## src/rtl/fetch_pkg.sv

```systemverilog
// Fetch-stage constants, 2-bit counter encodings and helpers shared by the fetch bundle and its PHT.
// Pure definitions; no timing or flow-control behaviour of its own.
package fetch_pkg;

    localparam int FETCH_AW    = 8;
    localparam int FETCH_GHR_W = 5;

    localparam logic [5:0] OPC_BEQ = 6'h04;
    localparam logic [5:0] OPC_BNE = 6'h05;

    typedef enum logic [1:0] {
        CTR_SNT = 2'b00,
        CTR_WNT = 2'b01,
        CTR_WT  = 2'b10,
        CTR_ST  = 2'b11
    } ctr_e;

    function automatic logic [1:0] sat_inc(input logic [1:0] c);
        return (c == CTR_ST) ? CTR_ST : c + 2'd1;
    endfunction

    function automatic logic [1:0] sat_dec(input logic [1:0] c);
        return (c == CTR_SNT) ? CTR_SNT : c - 2'd1;
    endfunction

    function automatic logic is_cond_branch(input logic [31:0] instr);
        return (instr[31:26] == OPC_BEQ) || (instr[31:26] == OPC_BNE);
    endfunction

endpackage

```

## src/rtl/gshare_pht.sv

```systemverilog
// Gshare pattern history table: two combinational read ports, one synchronous saturating-update port.
// Reads see the pre-update value in the write cycle; updates are never held off.
module gshare_pht
    import fetch_pkg::*;
#(
    parameter int         IDX_W = FETCH_GHR_W,
    parameter logic [1:0] INIT  = CTR_WNT
) (
    input  logic             clk,
    input  logic             rst,
    input  logic [IDX_W-1:0] rd_idx0,
    input  logic [IDX_W-1:0] rd_idx1,
    output logic [1:0]       rd_ctr0,
    output logic [1:0]       rd_ctr1,
    input  logic             wr_en,
    input  logic [IDX_W-1:0] wr_idx,
    input  logic             wr_taken
);

    localparam int DEPTH = 1 << IDX_W;

    logic [1:0] ctr [DEPTH];

    assign rd_ctr0 = ctr[rd_idx0];
    assign rd_ctr1 = ctr[rd_idx1];

    always_ff @(posedge clk or negedge rst) begin
        if (!rst) begin
            for (int i = 0; i < DEPTH; i++) begin
                ctr[i] <= INIT;
            end
        end else if (wr_en) begin
            ctr[wr_idx] <= wr_taken ? sat_inc(ctr[wr_idx]) : sat_dec(ctr[wr_idx]);
        end
    end

endmodule

```

## src/rtl/fetch_bundle_gen.sv

```systemverilog
// Dual-issue fetch: PC/GHR owner, two-slot predecode and gshare prediction feeding the IF/ID register.
// Bundle is combinational from pc; redirect lands next cycle and beats stall; stall freezes PC/GHR only.
module fetch_bundle_gen
    import fetch_pkg::*;
#(
    parameter int         AW       = FETCH_AW,
    parameter int         GHR_W    = FETCH_GHR_W,
    parameter logic [1:0] PHT_INIT = CTR_WNT
) (
    input  logic             clk,
    input  logic             rst,
    input  logic             stall,
    input  logic             redirect,
    input  logic [AW-1:0]    redirect_pc,
    input  logic [GHR_W-1:0] redirect_ghr,
    input  logic             upd_valid,
    input  logic [AW-1:0]    upd_pc,
    input  logic [GHR_W-1:0] upd_ghr,
    input  logic             upd_taken,
    output logic [AW-1:0]    imem_addr0,
    output logic [AW-1:0]    imem_addr1,
    input  logic [31:0]      imem_data0,
    input  logic [31:0]      imem_data1,
    output logic [31:0]      first_F,
    output logic [31:0]      second_F,
    output logic             first_branch_F,
    output logic             second_branch_F,
    output logic             first_prediction_F,
    output logic             second_prediction_F,
    output logic [AW-1:0]    first_next_addr_F,
    output logic [AW-1:0]    second_next_addr_F,
    output logic [AW-1:0]    first_target_addr_F,
    output logic [AW-1:0]    second_target_addr_F,
    output logic [GHR_W-1:0] ghr_F,
    output logic             second_flush
);

    logic [AW-1:0]    pc, pc_nxt;
    logic [GHR_W-1:0] ghr, ghr_nxt;

    logic [AW-1:0]    addr0, addr1, nxt0, nxt1, tgt0, tgt1;
    logic             br0, br1, pred0, pred1, take1;
    logic [1:0]       ctr0, ctr1;

    assign addr0 = pc;
    assign addr1 = pc + AW'(1);
    assign nxt0  = addr1;
    assign nxt1  = pc + AW'(2);

    assign br0 = is_cond_branch(imem_data0);
    assign br1 = is_cond_branch(imem_data1);

    // Size cast of a signed operand sign-extends the 8-bit displacement to AW.
    assign tgt0 = addr0 + AW'(1) + AW'($signed(imem_data0[7:0]));
    assign tgt1 = addr1 + AW'(1) + AW'($signed(imem_data1[7:0]));

    gshare_pht #(
        .IDX_W (GHR_W),
        .INIT  (PHT_INIT)
    ) u_pht (
        .clk      (clk),
        .rst      (rst),
        .rd_idx0  (addr0[GHR_W-1:0] ^ ghr),
        .rd_idx1  (addr1[GHR_W-1:0] ^ ghr),
        .rd_ctr0  (ctr0),
        .rd_ctr1  (ctr1),
        .wr_en    (upd_valid),
        .wr_idx   (upd_pc[GHR_W-1:0] ^ upd_ghr),
        .wr_taken (upd_taken)
    );

    assign pred0 = br0 & ctr0[1];
    assign pred1 = br1 & ctr1[1];
    assign take1 = pred1 & ~pred0;

    always_comb begin
        pc_nxt  = nxt1;
        ghr_nxt = ghr;
        if (redirect) begin
            pc_nxt  = redirect_pc;
            ghr_nxt = redirect_ghr;
        end else if (stall) begin
            pc_nxt  = pc;
            ghr_nxt = ghr;
        end else if (pred0) begin
            pc_nxt  = tgt0;
            ghr_nxt = {ghr[GHR_W-2:0], 1'b1};
        end else if (take1) begin
            pc_nxt  = tgt1;
            ghr_nxt = br0 ? {ghr[GHR_W-3:0], 2'b01} : {ghr[GHR_W-2:0], 1'b1};
        end else begin
            // One not-taken history bit per branch in the bundle.
            if (br0) ghr_nxt = {ghr_nxt[GHR_W-2:0], 1'b0};
            if (br1) ghr_nxt = {ghr_nxt[GHR_W-2:0], 1'b0};
        end
    end

    always_ff @(posedge clk or negedge rst) begin
        if (!rst) begin
            pc  <= '0;
            ghr <= '0;
        end else begin
            pc  <= pc_nxt;
            ghr <= ghr_nxt;
        end
    end

    assign imem_addr0 = addr0;
    assign imem_addr1 = addr1;

    assign first_F              = rst ? imem_data0 : '0;
    assign second_F             = rst ? imem_data1 : '0;
    assign first_branch_F       = rst & br0;
    assign second_branch_F      = rst & br1;
    assign first_prediction_F   = rst & pred0;
    assign second_prediction_F  = rst & pred1;
    assign first_next_addr_F    = rst ? nxt0 : '0;
    assign second_next_addr_F   = rst ? nxt1 : '0;
    assign first_target_addr_F  = rst ? tgt0 : '0;
    assign second_target_addr_F = rst ? tgt1 : '0;
    assign ghr_F                = rst ? ghr  : '0;
    assign second_flush         = rst & pred0;

endmodule

```

## config.mk

```make
export PLATFORM = asap7
export DESIGN_NAME = fetch_bundle_gen
export DESIGN_NICKNAME = d
export VERILOG_FILES = /design/src/rtl/fetch_pkg.sv /design/src/rtl/gshare_pht.sv /design/src/rtl/fetch_bundle_gen.sv
export SDC_FILE = /design/constraint.sdc
export NUM_CORES = 1
export LEC_CHECK = 0
export BUFFER_PORTS_ARGS = -buffer_cell BUFx2_ASAP7_75t_R
export CAP_MARGIN = 20
export CORE_ASPECT_RATIO = 2
export CORE_MARGIN = 1.2
export CORE_UTILIZATION = 45
export CORNER = BC
export CTS_CLUSTER_DIAMETER = 25
export DETAILED_ROUTE_END_ITERATION = 10
export HOLD_SLACK_MARGIN = 15.0
export PLACE_DENSITY = 0.71
export SYNTH_ARGS = -nofsm -noshare
export SYNTH_HDL_FRONTEND = slang
export SYNTH_SLANG_ARGS = --single-unit
```

## constraint.sdc

```tcl
# times in ps, capacitances in fF
create_clock -name clk -period 440 [get_ports clk]
set_input_delay 44 -clock clk [delete_from_list [all_inputs] [get_ports clk]]
set_output_delay 44 -clock clk [all_outputs]
set_load 5 [all_outputs]
```

# Word-level counts from Yosys, hierarchy flattened
# Cells that the tools add are included.
# word_totals
memories	0
register_bits	77
in_bits	96
ramBits	0
romBits	0
latchBits	0
# classes
n_reduce_logical	6
addsub	7
shift	0
n_mux	33
bitwise_logic	14
n_mul	0
eq_ne	6
div_mod_pow	0
magnitude_cmp	4
# op_table
cell	count
$bwmux 64	1
$mux 32	2
$mux 8	8
$mux 5	8
$bmux 2 s5	3
$eq 6x3->1 const B	4
$mux 2	10
$ge 6x6->1 const B	3
$not 5->6	3
$add 8x1->8 const B	2
$add 8x8->8	2
$xor 5x5->5	3
$demux 2 s5	1
$add 8x2->8 const B	1
$and 1x1->1	7
$lt 6x1->1 const B	1
$reduce_bool 5->1	1
$add 2x1->2 const B	1
$eq 2x2->1 const B	1
$logic_not 2->1	1
$logic_or 1x1->1	2
$ne 2x1->1 const B	1
$reduce_and 2->1	1
$sub 2x1->2 const B	1
other kinds (2)	2

# Logic depth before layout (Yosys ltp)
# Gate-level depths: netlist of run 1.
# depth
ltp_word	12
mapped_depth	12

# Cells and area by module
# A second synthesis of run 1 with hierarchy kept.
# unflattened
hier_cells	1054
hier_area_um2	121.320
# modules_own_cells
module	cells_each	instances	seq_area_each_um2	area_per_inst_um2
gshare_pht	649	1	24.261	77.259
fetch_bundle_gen	405	1	4.928	44.061

# Least setup slack after synthesis of run 1
# No wires, ideal clock.
# synth_timing
path_type	register -> register
start	register pc[0], in the netlist imem_addr0[0]
end	register pc[7], in the netlist imem_addr0[7]
synth_period_minus_slack_ps	353.7
stages_incl_launch_ff	11
t_required_ps	424.6
arrival_time_ps	338.3
path_slack_ps	86.3
path_cell_list	DFFASRHQNx1 > BUFx6f > OR5x1 > OR3x2 > XNOR2x2 > XOR2x2 > NOR2x1 > OR5x1 > OR4x1 > OA211x2 > AOI22x1
# synth_rtl
item	line_no	text
start, declared	fetch_bundle_gen.sv:38	logic [AW-1:0] pc, pc_nxt;
start signal, assigned	fetch_bundle_gen.sv:103	pc <= pc_nxt;
$add 8x1->8 (*)	fetch_bundle_gen.sv:46	assign addr1 = pc + AW'(1);
via imem_addr1[7]	fetch_bundle_gen.sv:21	output logic [AW-1:0] imem_addr1,
$add 8x1->8	fetch_bundle_gen.sv:55	assign tgt1 = addr1 + AW'(1) + AW'($signed(imem_data1[7:0]));
$add 8x8->8	fetch_bundle_gen.sv:55	
$mux 8	fetch_bundle_gen.sv:88	end else if (take1) begin
$mux 8 (*)	fetch_bundle_gen.sv:85	end else if (pred0) begin
$mux 8 (*)	fetch_bundle_gen.sv:82	end else if (stall) begin
$mux 8 (*)	fetch_bundle_gen.sv:79	if (redirect) begin
# The timed path passes the listed nets; every way through them passes the cells marked *. The select of a mux whose other input is x is not followed.
# A chain may end at the register's enable or synchronous reset.

# Final worst setup path of run 1
# layout_timing
start	register ghr[1]
end	output port second_prediction_F
# layout_between
elab_chain_cells	7
# layout_rtl
item	line_no	text
start, declared	fetch_bundle_gen.sv:39	logic [GHR_W-1:0] ghr, ghr_nxt;
start signal, assigned	fetch_bundle_gen.sv:104	ghr <= ghr_nxt;
$xor 5x5->5	fetch_bundle_gen.sv:64	.rd_idx1 (addr1[GHR_W-1:0] ^ ghr),
$not 5->6 (implied by the code)	gshare_pht.sv:25	assign rd_ctr1 = ctr[rd_idx1];
$bmux 2 s5	gshare_pht.sv:25	
$mux 2 (implied by the code) (2 in a row)	gshare_pht.sv:25	
$and 1x1->1	fetch_bundle_gen.sv:73	assign pred1 = br1 & ctr1[1];
$and 1x1->1	fetch_bundle_gen.sv:116	assign second_prediction_F = rst & pred1;
end, declared	fetch_bundle_gen.sv:29	output logic second_prediction_F,
# Every way passes these cells. The select of a mux whose other input is x is not followed.

==> metrics.md, run 1 <==
| Metric | Value |
|---|---|
| Final Hold Viols | 0 |
| Total routed wirelength | 2.97 mm |
| Share of layout cells above drive strength 1 | 45.0% |
| Flop2flop setup slack | 72 ps |
| Outcome | finished clean |
| Worst-Margin Slew | 189 ps |
| Crit path to | second_prediction_F |
| Cell accounting for the most synthesized area | DFFASRHQNx1 |
| Largest fanout on the critical path | 16 |
| Top-count cell post-synth | AND2x2 |
| TritonCTS Buffers | 9 |
| Clk pin slew, worst setup/hold paths | 13 ps |
| Nets | 1239 |
| Synth warn | 1 |
| Rel. slew slack | 40.9% |
| Max H-tree Level | 3 |
| Gates resized, CTS repair | 0 |
| DIE HEIGHT | 24.4 um |
| DP HPWL | 2.40 mm |
| Die Width | 13.4 um |
| Multi-input logic area | 71.7 um2 |
| Area grow syn2layout | 20.2% |
| Die ar. | 327 um2 |
| Hold/Removal Path Class | in -> async |
| Pleak | 77.1 nW |
| Post-route ant nets | 0 |
| Slew Viols, Final | 0 |
| RePlAce Congestion | 0.591 |
| Port Buffers | 214 |
| Fill count | 1360 |
| Reg2reg end | imem_addr0[0]$_DFFE_PN0P_ |
| Boundary Pins | 218 |
| Remaining global-route overflow | 0 |
| Core Area | 236 um2 |
| CTS Root Cell | BUFx8 |
| Post-Layout Inst Area | 131 um2 |
| Max Fclk | 2.44 GHz |
| Starting density of the core | 46.2% |
| RSZ-0062 raised after global routing | false |
| Syn avg cell area | 0.122 um2 |
| Post-synth top cells | 118 x AND2x2, 112 x NAND2x1, 77 x DFFASRHQNx1, 75 x AND3x1, 66 x BUFx2 |
| Cell Rows | 80 |
| Drt initial violations | 161 |
| Vias/cell | 6.94 |
| Crit path from | ghr[1]$_DFFE_PN0P_ |
| Primary FF master, synth | DFFASRHQNx1 |
| Diodes inserted | 0 |
| First-pass GRT wire length | 4.51 mm |
| Seq/Total Area, Yosys | 26.8% |
| WP data required | 396 ps |
| Vias in the first global route | 8197 |
| Maximum VDD drop | 4.22 mV |
| Worst R2R Start | ghr[1]$_DFFE_PN0P_ |
| Total track usage | 10.9% |
| Area share of the largest cell type after synthesis | 26.8% |
| Setup violations, final | 0 |
| Number of distinct library cells after synthesis | 41 |
| Gate Count Post-Synth | 893 |
| Final period utilization | 93.2% |
| Period minus WS final | 410 ps |
| WL/cell | 2.28 um |
| Ys async rst share | 100% |
| Worst EP arrival | 366 ps |
| Total power | 0.00168 W |
| Skew-Pair Late Insertion Delay | 43 ps |
| Largest net degree at the start of global routing | 70 |
| R2r worst-path depth | 10 |
| Flops & latches, synth | 77 |
| Synth area leaders | DFFASRHQNx1 27%, AND2x2 9.5%, NAND2x1 9.0% |
| DR pass1 iterations | 4 |
| Setup skew after layout | 3.20 ps |
| Pwr per Cell Area | 12900 nW/um2 |
| Setup CP Type | reg -> out |
| Crit path launch type | flop |
| Maximum root-to-sink buffer count | 2 |
| Placement Cell Area | 128 um2 |
| Setup TNS | 0 ps |
| CTS tree | done |
| Residual DRC | 0 |
| Seq. cell area | 29.2 um2 |
| Clock sinks | 77 |
| Max-cap violations | 0 |
| Worst setup EP type | output pin |
| DR vias | 9048 |
| Synth Cell Area | 109 um2 |
[sequential cells by signal, summed over array words and instances (netlist names)]
register	cells
imem_addr0	8
ghr	5
u_pht.ctr	64
[kinds of logic (layout without fill, tap and decap cells)]
| family | count (synthesis) | after routing | synth area share, % |
|---|---|---|---|
| AOI/OAI and AO/OA | 227 | 227 | 24.3 |
| buffers and inverters | 131 | 305 | 7.15 |
| and+or+nand+nor | 394 | 394 | 32.4 |
| DFF | 77 | 77 | 26.8 |
| adders and majority gates | 13 | 13 | 1.90 |
| other | 1 | 77 | 0.0402 |
| xor gates and xnor gates | 50 | 50 | 7.37 |
[worst max-delay path, cell delays in order, from the launching register on]
cell and delay [ps]:
DFFASRHQNx1 39, BUFx3 24, INVx1 42, XNOR2x2 46
OA211x2 33, OR3x1 22, AO31x2 17, AO22x1 44
AND2x2 26, BUFx2 20
[final cells by class]
type,instances,share of cell area [%]
clock inverter,6,0.413
tap,160,3.57
inverter,64,2.15
sequential,77,22.3
timing repair buffer,225,12.8
tie,77,2.58
clock buffer,10,1.34
multi-input combinational,684,54.9
[cells in the final DEF (no fill, tap or decap), types with 12 or more instances in the layout]
cell	synthesis	routed
AOI21x1	33	33
OA211x2	55	55
OA21x2	20	20
OAI21x1	28	28
AO21x1	53	53
DFFASRHQNx1	77	77
OR3x1	16	16
XOR2x2	12	12
INVx1	63	63
NOR2x1	35	35
XNOR2x2	38	38
TIEHIx1	1	77
AND3x1	75	75
BUFx2	66	214
AND2x2	118	118
NAND2x1	112	112
[worst min-delay path by stage]
| stage | start | endpoint | slack, ps |
|---|---|---|---|
| floorplan | rst | u_pht.ctr[0]$_DFFE_PN1P_ | 18 |
| global placement | imem_addr0[7]$_DFFE_PN0P_ | imem_addr0[7]$_DFFE_PN0P_ | 38 |
| detailed placement | imem_addr0[7]$_DFFE_PN0P_ | imem_addr0[7]$_DFFE_PN0P_ | 38 |
| CTS | redirect_ghr[4] | ghr[4]$_DFFE_PN0P_ | 17 |
| global route | redirect_ghr[4] | ghr[4]$_DFFE_PN0P_ | 16 |
| finish | rst | u_pht.ctr[37]$_DFFE_PN0P_ | 16 |
[stage by stage]
step | instances | hold WS (ps) | util (%) | setup WS [ps]
6_report | 1303 | 16.5 | 55.5 | 29.7
5_1_grt | 1303 | 16.0 | 55.5 | 22.7
4_1_cts | 1303 | 16.5 | 55.5 | 34.3
3_5_place_dp | 1286 | 38.4 | 54.5 | 81.5
3_3_place_gp | 1286 | 38.2 | 54.5 | 83.6
2_1_floorplan | 969 | 18.2 | - | 86.3
[layer usage]
layer	track usage, %	wire length (um)	vias up
M1	-	-	3455
M2	20.5	948	4989
M3	25.8	1660	520
M4	2.67	256	84
M5	2.93	105	0
M6	0	0	0
M7	0	0	-
[timing repair]
item	CTS	global route
hold endpoints to repair	1	0
hold buffers	1	0
setup buffers	0	0
[where the power goes]
group / switching (W) / internal (W) / leakage (nW)
logic: 0.000489 / 0.000430 / 65.9
registers: 0.000121 / 0.000420 / 9.27
clock network: 0.000110 / 0.000111 / 1.93
Power figures use the tool's default switching activity.
==> run 2, diff against run 1 <==
Settings changed: RECOVER_POWER set to 25.
Clock period 440 ps to 410 ps, I/O delays scaled along.
==> run 2 against run 1 <==
Compared with the run above:
- combinational power up 7.4%
- design area up 0.46%
- via count up 0.53%
- first-iteration DRC count up 11%
- critical path depth unchanged
- clock power up 24%
- critical path type unchanged
- critical endpoint unchanged
- global-route usage down 0.10 points
- sequential cell count unchanged
==> metrics.md, run 2 (same netlist as run 1, synthesis figures left out) <==
| Metric | Value |
|---|---|
| Setup violations, final | 0 (unchanged) |
| Commonest non-fill, non-tap cell in the layout | BUFx2 |
| CTS Root Cell | BUFx8 |
| Maximum VDD drop | 4.36 mV (+3.4%) |
| DP HPWL | 2.42 mm (+0.95%) |
| Pwr per Cell Area | 14000 nW/um2 (+9.1%) |
| Sw Ratio | 41.4% (-1.4 points) |
| M4 Wirelength | 257 um (+0.39%) |
| Clk pin slew, worst setup/hold paths | 12 ps (about the same) |
| Worst EP arrival | 359 ps (-7 ps) |
| Fill count | 1348 (-0.88%) |
| Wire length on M2 | 941 um (-0.74%) |
| Largest fanout on the critical path | 14 (-2) |
| Setup TNS | 0 ps (unchanged) |
| Clock sinks | 77 (unchanged) |
| DIE HEIGHT | 24.4 um (unchanged) |
| Routed wl M3 | 1.67 mm (+0.48%) |
| Share of layout cells above drive strength 1 | 45.2% (+0.19 points) |
| Maximum root-to-sink buffer count | 2 (unchanged) |
| Clock network fraction of design power | 14.9% (+1.7 points) |
| Boundary Pins | 218 (unchanged) |
| Pleak | 77.5 nW (+0.63%) |
| Port Buffers | 214 (unchanged) |
| Setup CP Type | reg -> out |
| RSZ-0062 raised after global routing | false |
| Post-route ant nets | 0 (unchanged) |
| Drt initial violations | 179 (+11%) |
| WP data required | 369 ps (-27 ps) |
| Remaining global-route overflow | 0 (unchanged) |
| Period minus WS final | 400 ps |
| Final period utilization | 97.7% |
| Sw power | 0.000763 W (+6.0%) |
| Post-Layout Cell Count | 1307 (+0.31%) |
| TritonCTS Buffers | 9 (unchanged) |
| Starting density of the core | 46.2% (unchanged) |
| RePlAce Congestion | 0.592 (+0.20%) |
| Vias in the first global route | 8142 (-0.67%) |
| Max Fclk | 2.50 GHz |
| Worst setup EP type | output pin |
| Nets | 1243 (+0.32%) |
| Commonest cells after routing, fill and taps aside | 223 x BUFx2, 118 x AND2x2, 112 x NAND2x1 |
| Skew-Pair Late Insertion Delay | 43 ps (about the same) |
| Residual DRC | 0 (unchanged) |
| Final core area utilization | 55.7% (+0.25 points) |
| Placed cells | 1287 (+0.078%) |
| DR vias | 9096 (+0.53%) |
| Gates resized, CTS repair | 0 (unchanged) |
| Core Area | 236 um2 (unchanged) |
| Diodes inserted | 0 (unchanged) |
| Part of the power in registers | 31.5% (-0.6 points) |
| Final Hold Viols | 0 (unchanged) |
| DR pass1 iterations | 4 (unchanged) |
| First-pass GRT wire length | 4.44 mm (-1.5%) |
| Cell Int Power | 0.00108 W (+12%) |
| Die ar. | 327 um2 (unchanged) |
| Hold/Removal Path Class | in -> reg |
| Die Width | 13.4 um (unchanged) |
| Max H-tree Level | 3 (unchanged) |
| Cell Rows | 80 (unchanged) |
| Dpl ws | 57.7 ps (-23.9 ps) |
| Total track usage | 10.7% (-0.10 points) |
| Worst-Margin Slew | 188 ps (-1.14 ps) |
| Crit path launch type | flop |
| Outcome | finished clean |
| Combinational power share | 53.6% (-1.1 points) |
| Most flop-heavy register | u_pht.ctr |
| Final worst setup slack | 9.54 ps (-20.2 ps) |
| Rel. slew slack | 41.2% (+0.36 points) |
| Largest net degree at the start of global routing | 46 (-34%) |
| Largest register FFs | 64 (unchanged) |
| Slew Viols, Final | 0 (unchanged) |
| Setup bufs post-CTS | 0 (unchanged) |
| CTS tree | done |
| Setup skew after layout | 2.87 ps (-0.335 ps) |
| Area grow syn2layout | 20.8% |
| Hold Slack | 19.2 ps (+2.71 ps) |
| Vias/cell | 6.96 (+0.22%) |
| Total routed wirelength | 2.99 mm (+0.40%) |
| Max-cap violations | 0 (unchanged) |
| WL/cell | 2.28 um (about the same) |
## run 2: cell count changes in the layout (fill, tap and decap cells not counted), sizes merged
cell  delta
BUF      +9
INV      -5
## run 2: stage by stage
stage / area (um2) / total power, W
6_report: 131 / 0.00184
5_1_grt: 131 / 0.00190
4_1_cts: 132 / 0.00185
3_5_place_dp: 129 / 0.00157
3_3_place_gp: 129 / 0.00156
2_1_floorplan: 112 / 0.00141
## run 2: worst max-delay path, stage by stage (launching register included)
cell         delay, ps
DFFASRHQNx1         45
XNOR2x2             43
INVx1               44
OR3x1               21
AND5x1              31
AO31x2              19
OA211x2             20
AO22x1              43
AND2x2              24
BUFx2               19
## run 2: area by class of cell
cell class                 count  area, um2  area share [%]
tie                           77       3.37            2.56
clock inverter                 1      0.102          0.0777
sequential                    77       29.2            22.2
clock buffer                  15       2.60            1.98
inverter                      64       2.81            2.14
tap                          160       4.67            3.55
multi-input combinational    684       71.7            54.6
timing repair buffer         229       16.9            12.8
## run 2: timing repair
item | in CTS | in global routing
hold endpoints to repair | 7 | 0
hold buffers | 4 | 0
endpoints found under the setup margin | 0 | 0
## run 2: worst paths after layout
path / from / end / slack (ps) / cells after the start
worst min-delay path: redirect_pc[5] / imem_addr0[5]$_DFFE_PN0P_ / 19 / 3
max in group asynchronous: rst / u_pht.ctr[46]$_DFFE_PN1P_ / 206 / 3
worst min register to register: imem_addr0[7]$_DFFE_PN0P_ / imem_addr0[7]$_DFFE_PN0P_ / 39 / 1
worst max-delay path: imem_addr0[1]$_DFFE_PN0P_ / second_prediction_F / 10 / 9
worst max register to register: imem_addr0[0]$_DFFE_PN0P_ / imem_addr0[0]$_DFFE_PN0P_ / 58 / 9
min in group asynchronous: rst / u_pht.ctr[29]$_DFFE_PN0P_ / 32 / 2
## run 2: power by group through the flow
stage                     Sequential (W)  Clock [W]  Combinational [W]
after global placement          0.000584          0           0.000980
after global routing            0.000588   0.000285            0.00103
final                           0.000580   0.000274           0.000988
after CTS                       0.000579   0.000277           0.000989
after detailed placement        0.000586          0           0.000985
after floorplan                 0.000562          0           0.000845
## run 2: metal layers
metal / part of all wire [%] / vias up / GRT usage (%)
M1: - / 3463 / -
M2: 32 / 4978 / 19.9
M3: 56 / 559 / 25.9
M4: 8.6 / 96 / 2.84
M5: 3.9 / 0 / 2.78
M6: 0 / 0 / 0
M7: 0 / - / 0
==> run 3, diff against run 2 <==
Settings changed: ABC_AREA set to 1.
==> run 3 against run 2 <==
Compared with the run above:
- combinational power increased by 38%
- clock-buffer cell count decreased by 3
- utilization down 0.96 points
- design area up 7.8%
- sequential power is 7.9% lower
- worst hold slack improved by 3.5 ps
- global-route usage rose by 0.15 points
- first-iteration DRC count down 16%
- critical path type unchanged
- largest cell class unchanged
==> metrics.md, run 3 <==
| Metric | Value |
|---|---|
| Sw power | 0.00106 W (+39%) |
| Residual DRC | 0 (unchanged) |
| Sw Ratio | 49.3% (+7.8 points) |
| Remaining global-route overflow | 0 (unchanged) |
| Final period utilization | 93.7% (-4.0 points) |
| Worst setup EP type | output pin |
| Vias in the first global route | 8785 (+7.9%) |
| Worst EP arrival | 343 ps (-16 ps) |
| RSZ-0062 raised after global routing | false |
| First-pass GRT wire length | 4.80 mm (+8.0%) |
| Bufs and invs on worst path | 3 (+1) |
| Final Hold Viols | 0 (unchanged) |
| Rel. slew slack | 5.01% (-36 points) |
| Clock network fraction of design power | 11.7% (-3.2 points) |
| Top-count cell post-synth | NOR2x1 |
| Ys async rst share | 100% (unchanged) |
| Setup CP Type | reg -> out |
| Max Fclk | 2.60 GHz (+4.3%) |
| Number of distinct library cells after synthesis | 33 (-20%) |
| Synth area leaders | DFFASRHQNx1 25%, AOI21x1 12%, NOR2x1 12% |
| WP data required | 369 ps (about the same) |
| DP HPWL | 2.60 mm (+7.4%) |
| Fill count | 1520 (+13%) |
| WL/cell | 2.15 um (-5.9%) |
| Starting density of the core | 45.6% (-0.51 points) |
| Outcome | finished clean |
| Boundary Pins | 218 (unchanged) |
| Cell accounting for the most synthesized area | DFFASRHQNx1 |
| CP top delay family | flip-flops |
| Most flop-heavy register | u_pht.ctr |
| DR vias | 9411 (+3.5%) |
| Largest fanout on the critical path | 6 (-8) |
| Flops & latches, synth | 77 (unchanged) |
| Cell Rows | 84 (+5.0%) |
| Crit path launch type | flop |
| Skew-Pair Late Insertion Delay | 43 ps (about the same) |
| Largest net degree at the start of global routing | 73 (+59%) |
| Share of layout cells above drive strength 1 | 31.8% (-13 points) |
| Synth warn | 1 (unchanged) |
| Synth Cell Area | 118 um2 (+8.5%) |
| Post-synth top cells | 157 x NOR2x1, 123 x INVx1, 121 x AOI21x1, 104 x NAND2x1, 91 x AND2x2 |
| Total track usage | 10.9% (+0.15 points) |
| Diodes inserted | 0 (unchanged) |
| Primary FF master, synth | DFFASRHQNx1 |
| Drt initial violations | 151 (-16%) |
| Part of the power in registers | 24.9% (-6.6 points) |
| Clk pin slew, worst setup/hold paths | 13 ps (about the same) |
| Area share of the largest cell type after synthesis | 24.7% (-2.1 points) |
| Largest register FFs | 64 (unchanged) |
| Critical Path, Cell by Cell | XOR2x2 > INVx1 > FAx1 > FAx1 > INVx1 > NAND3x1 > AOI21x1 > AOI21x1 > OAI21x1 > NAND2x1 > NOR2x1 > BUFx2 |
| Total routed wirelength | 3.11 mm (+4.2%) |
| Commonest non-fill, non-tap cell in the layout | BUFx2 |
| Final core area utilization | 54.8% (-0.96 points) |
| Maximum VDD drop | 4.57 mV (+4.9%) |
| Max H-tree Level | 3 (unchanged) |
| Setup skew after layout | 3.24 ps (+0.373 ps) |
| Nets | 1375 (+11%) |
| CTS Root Cell | BUFx8 |
| Final worst setup slack | 26.0 ps (+16.4 ps) |
| CP peak stage delay | 65 ps (+20 ps) |
| Setup violations, final | 0 (unchanged) |
| CTS tree | done |
| DIE HEIGHT | 25.3 um (+3.7%) |
| Die ar. | 350 um2 (+7.3%) |
| RePlAce Congestion | 0.607 (+2.5%) |
| Core Area | 258 um2 (+9.7%) |
| Commonest cells after routing, fill and taps aside | 221 x BUFx2, 157 x NOR2x1, 123 x INVx1 |
| Syn avg cell area | 0.118 um2 (-3.4%) |
| DR pass1 iterations | 4 (unchanged) |
| Hold/Removal Path Class | in -> reg |
| Pwr per Cell Area | 15200 nW/um2 (+8.2%) |
| Maximum root-to-sink buffer count | 2 (unchanged) |
| Cell Int Power | 0.00109 W (+0.98%) |
| Period minus WS final | 384 ps (-16.4 ps) |
| Slowest cell on crit path | DFFASRHQNx1 |
| Clock sinks | 77 (unchanged) |
| Setup TNS | 0 ps (unchanged) |
| Max-cap violations | 0 (unchanged) |
| Vias/cell | 6.50 (-6.5%) |
| Die Width | 13.8 um (+3.4%) |
| Area grow syn2layout | 20.0% |
| Worst-Margin Slew | 304 ps (+116 ps) |
| Seq. cell area | 29.2 um2 (unchanged) |
| Combinational power share | 63.4% (+9.8 points) |
| Multi-input logic area | 78.5 um2 (+9.4%) |
| Port Buffers | 214 (unchanged) |
| Slew Viols, Final | 0 (unchanged) |
| Seq/Total Area, Yosys | 24.7% (-2.1 points) |
| TritonCTS Buffers | 9 (unchanged) |
| Gate Count Post-Synth | 1003 (+12%) |
| Pleak | 76.4 nW (-1.5%) |
| Gates resized, CTS repair | 0 (unchanged) |
| Post-route ant nets | 0 (unchanged) |
| Dpl ws | 59.0 ps (+1.34 ps) |
run 3: cell types whose count changed after synthesis, sizes merged, moves of 38 or more:
cell	delta
AOI21	+88
AO21	-38
INV	+62
OAI21	+54
OA211	-55
NOR2	+126
run 3: logic make-up after synthesis:
family                     count (synthesis)  share of synthesized area (%)
DFF                                       77                           24.7
AOI/OAI and AO/OA                        264                           26.2
other                                      1                         0.0371
adders and majority gates                  8                           1.20
and+or+nand+nor                          431                           33.2
buffers and inverters                    178                           8.64
xor gates and xnor gates                  44                           6.00
run 3: through the flow:
step | total power [W] | instance area (um2) | cells | hold WS [ps]
finish | 0.00215 | 142 | 1447 | 22.7
global route | 0.00223 | 142 | 1447 | 21.7
CTS | 0.00215 | 141 | 1442 | 15.1
detailed placement | 0.00190 | 139 | 1424 | 47.0
global placement | 0.00189 | 139 | 1424 | 46.4
floorplan | 0.00172 | 121 | 1079 | 15.2
run 3: worst min-delay path, stage by stage:
cell and delay (ps):
BUFx2 11, AO22x1 14, AO21x1 12
run 3: cell type report:
class / count / share of cell area (%)
clock buffers: 12 / 1.45
clock inverters: 4 / 0.257
inverters: 126 / 3.93
multi-input cells: 747 / 55.5
flip-flops and latches: 77 / 20.6
well taps: 168 / 3.46
tie cells: 77 / 2.38
repair buffers: 236 / 12.4
run 3: final timing paths:
path	cells past startpoint	slack (ps)	start	to
min reg2reg	3	47	u_pht.ctr[20]$_DFFE_PN1P_	u_pht.ctr[20]$_DFFE_PN1P_
min	3	23	redirect_ghr[2]	ghr[2]$_DFFE_PN0P_
min in group asynchronous	2	87	rst	imem_addr0[1]$_DFFE_PN0P_
max reg2reg	12	67	imem_addr0[1]$_DFFE_PN0P_	imem_addr0[7]$_DFFE_PN0P_
max	12	26	imem_addr0[1]$_DFFE_PN0P_	second_target_addr_F[7]
max in group asynchronous	3	89	rst	u_pht.ctr[40]$_DFFE_PN1P_
run 3: what timing repair did:
item / CTS / global route
setup buffers: 0 / 4
endpoints found under the hold margin: 2 / 1
hold buffers: 2 / 1
endpoints found under the setup margin: 0 / 2
run 3: power groups by stage:
stage	Clock [W]	Combinational, W	Sequential, W
finish	0.000252	0.00136	0.000534
global route	0.000263	0.00143	0.000541
CTS	0.000254	0.00136	0.000535
detailed placement	0	0.00136	0.000542
global placement	0	0.00135	0.000540
floorplan	0	0.00119	0.000529
run 3: per-layer routing:
layer	wire, um	GRT usage [%]
M5	159	3.94
M6	0	0
M4	271	3.16
M3	1750	25.8
M2	930	19.4
M7	0	0
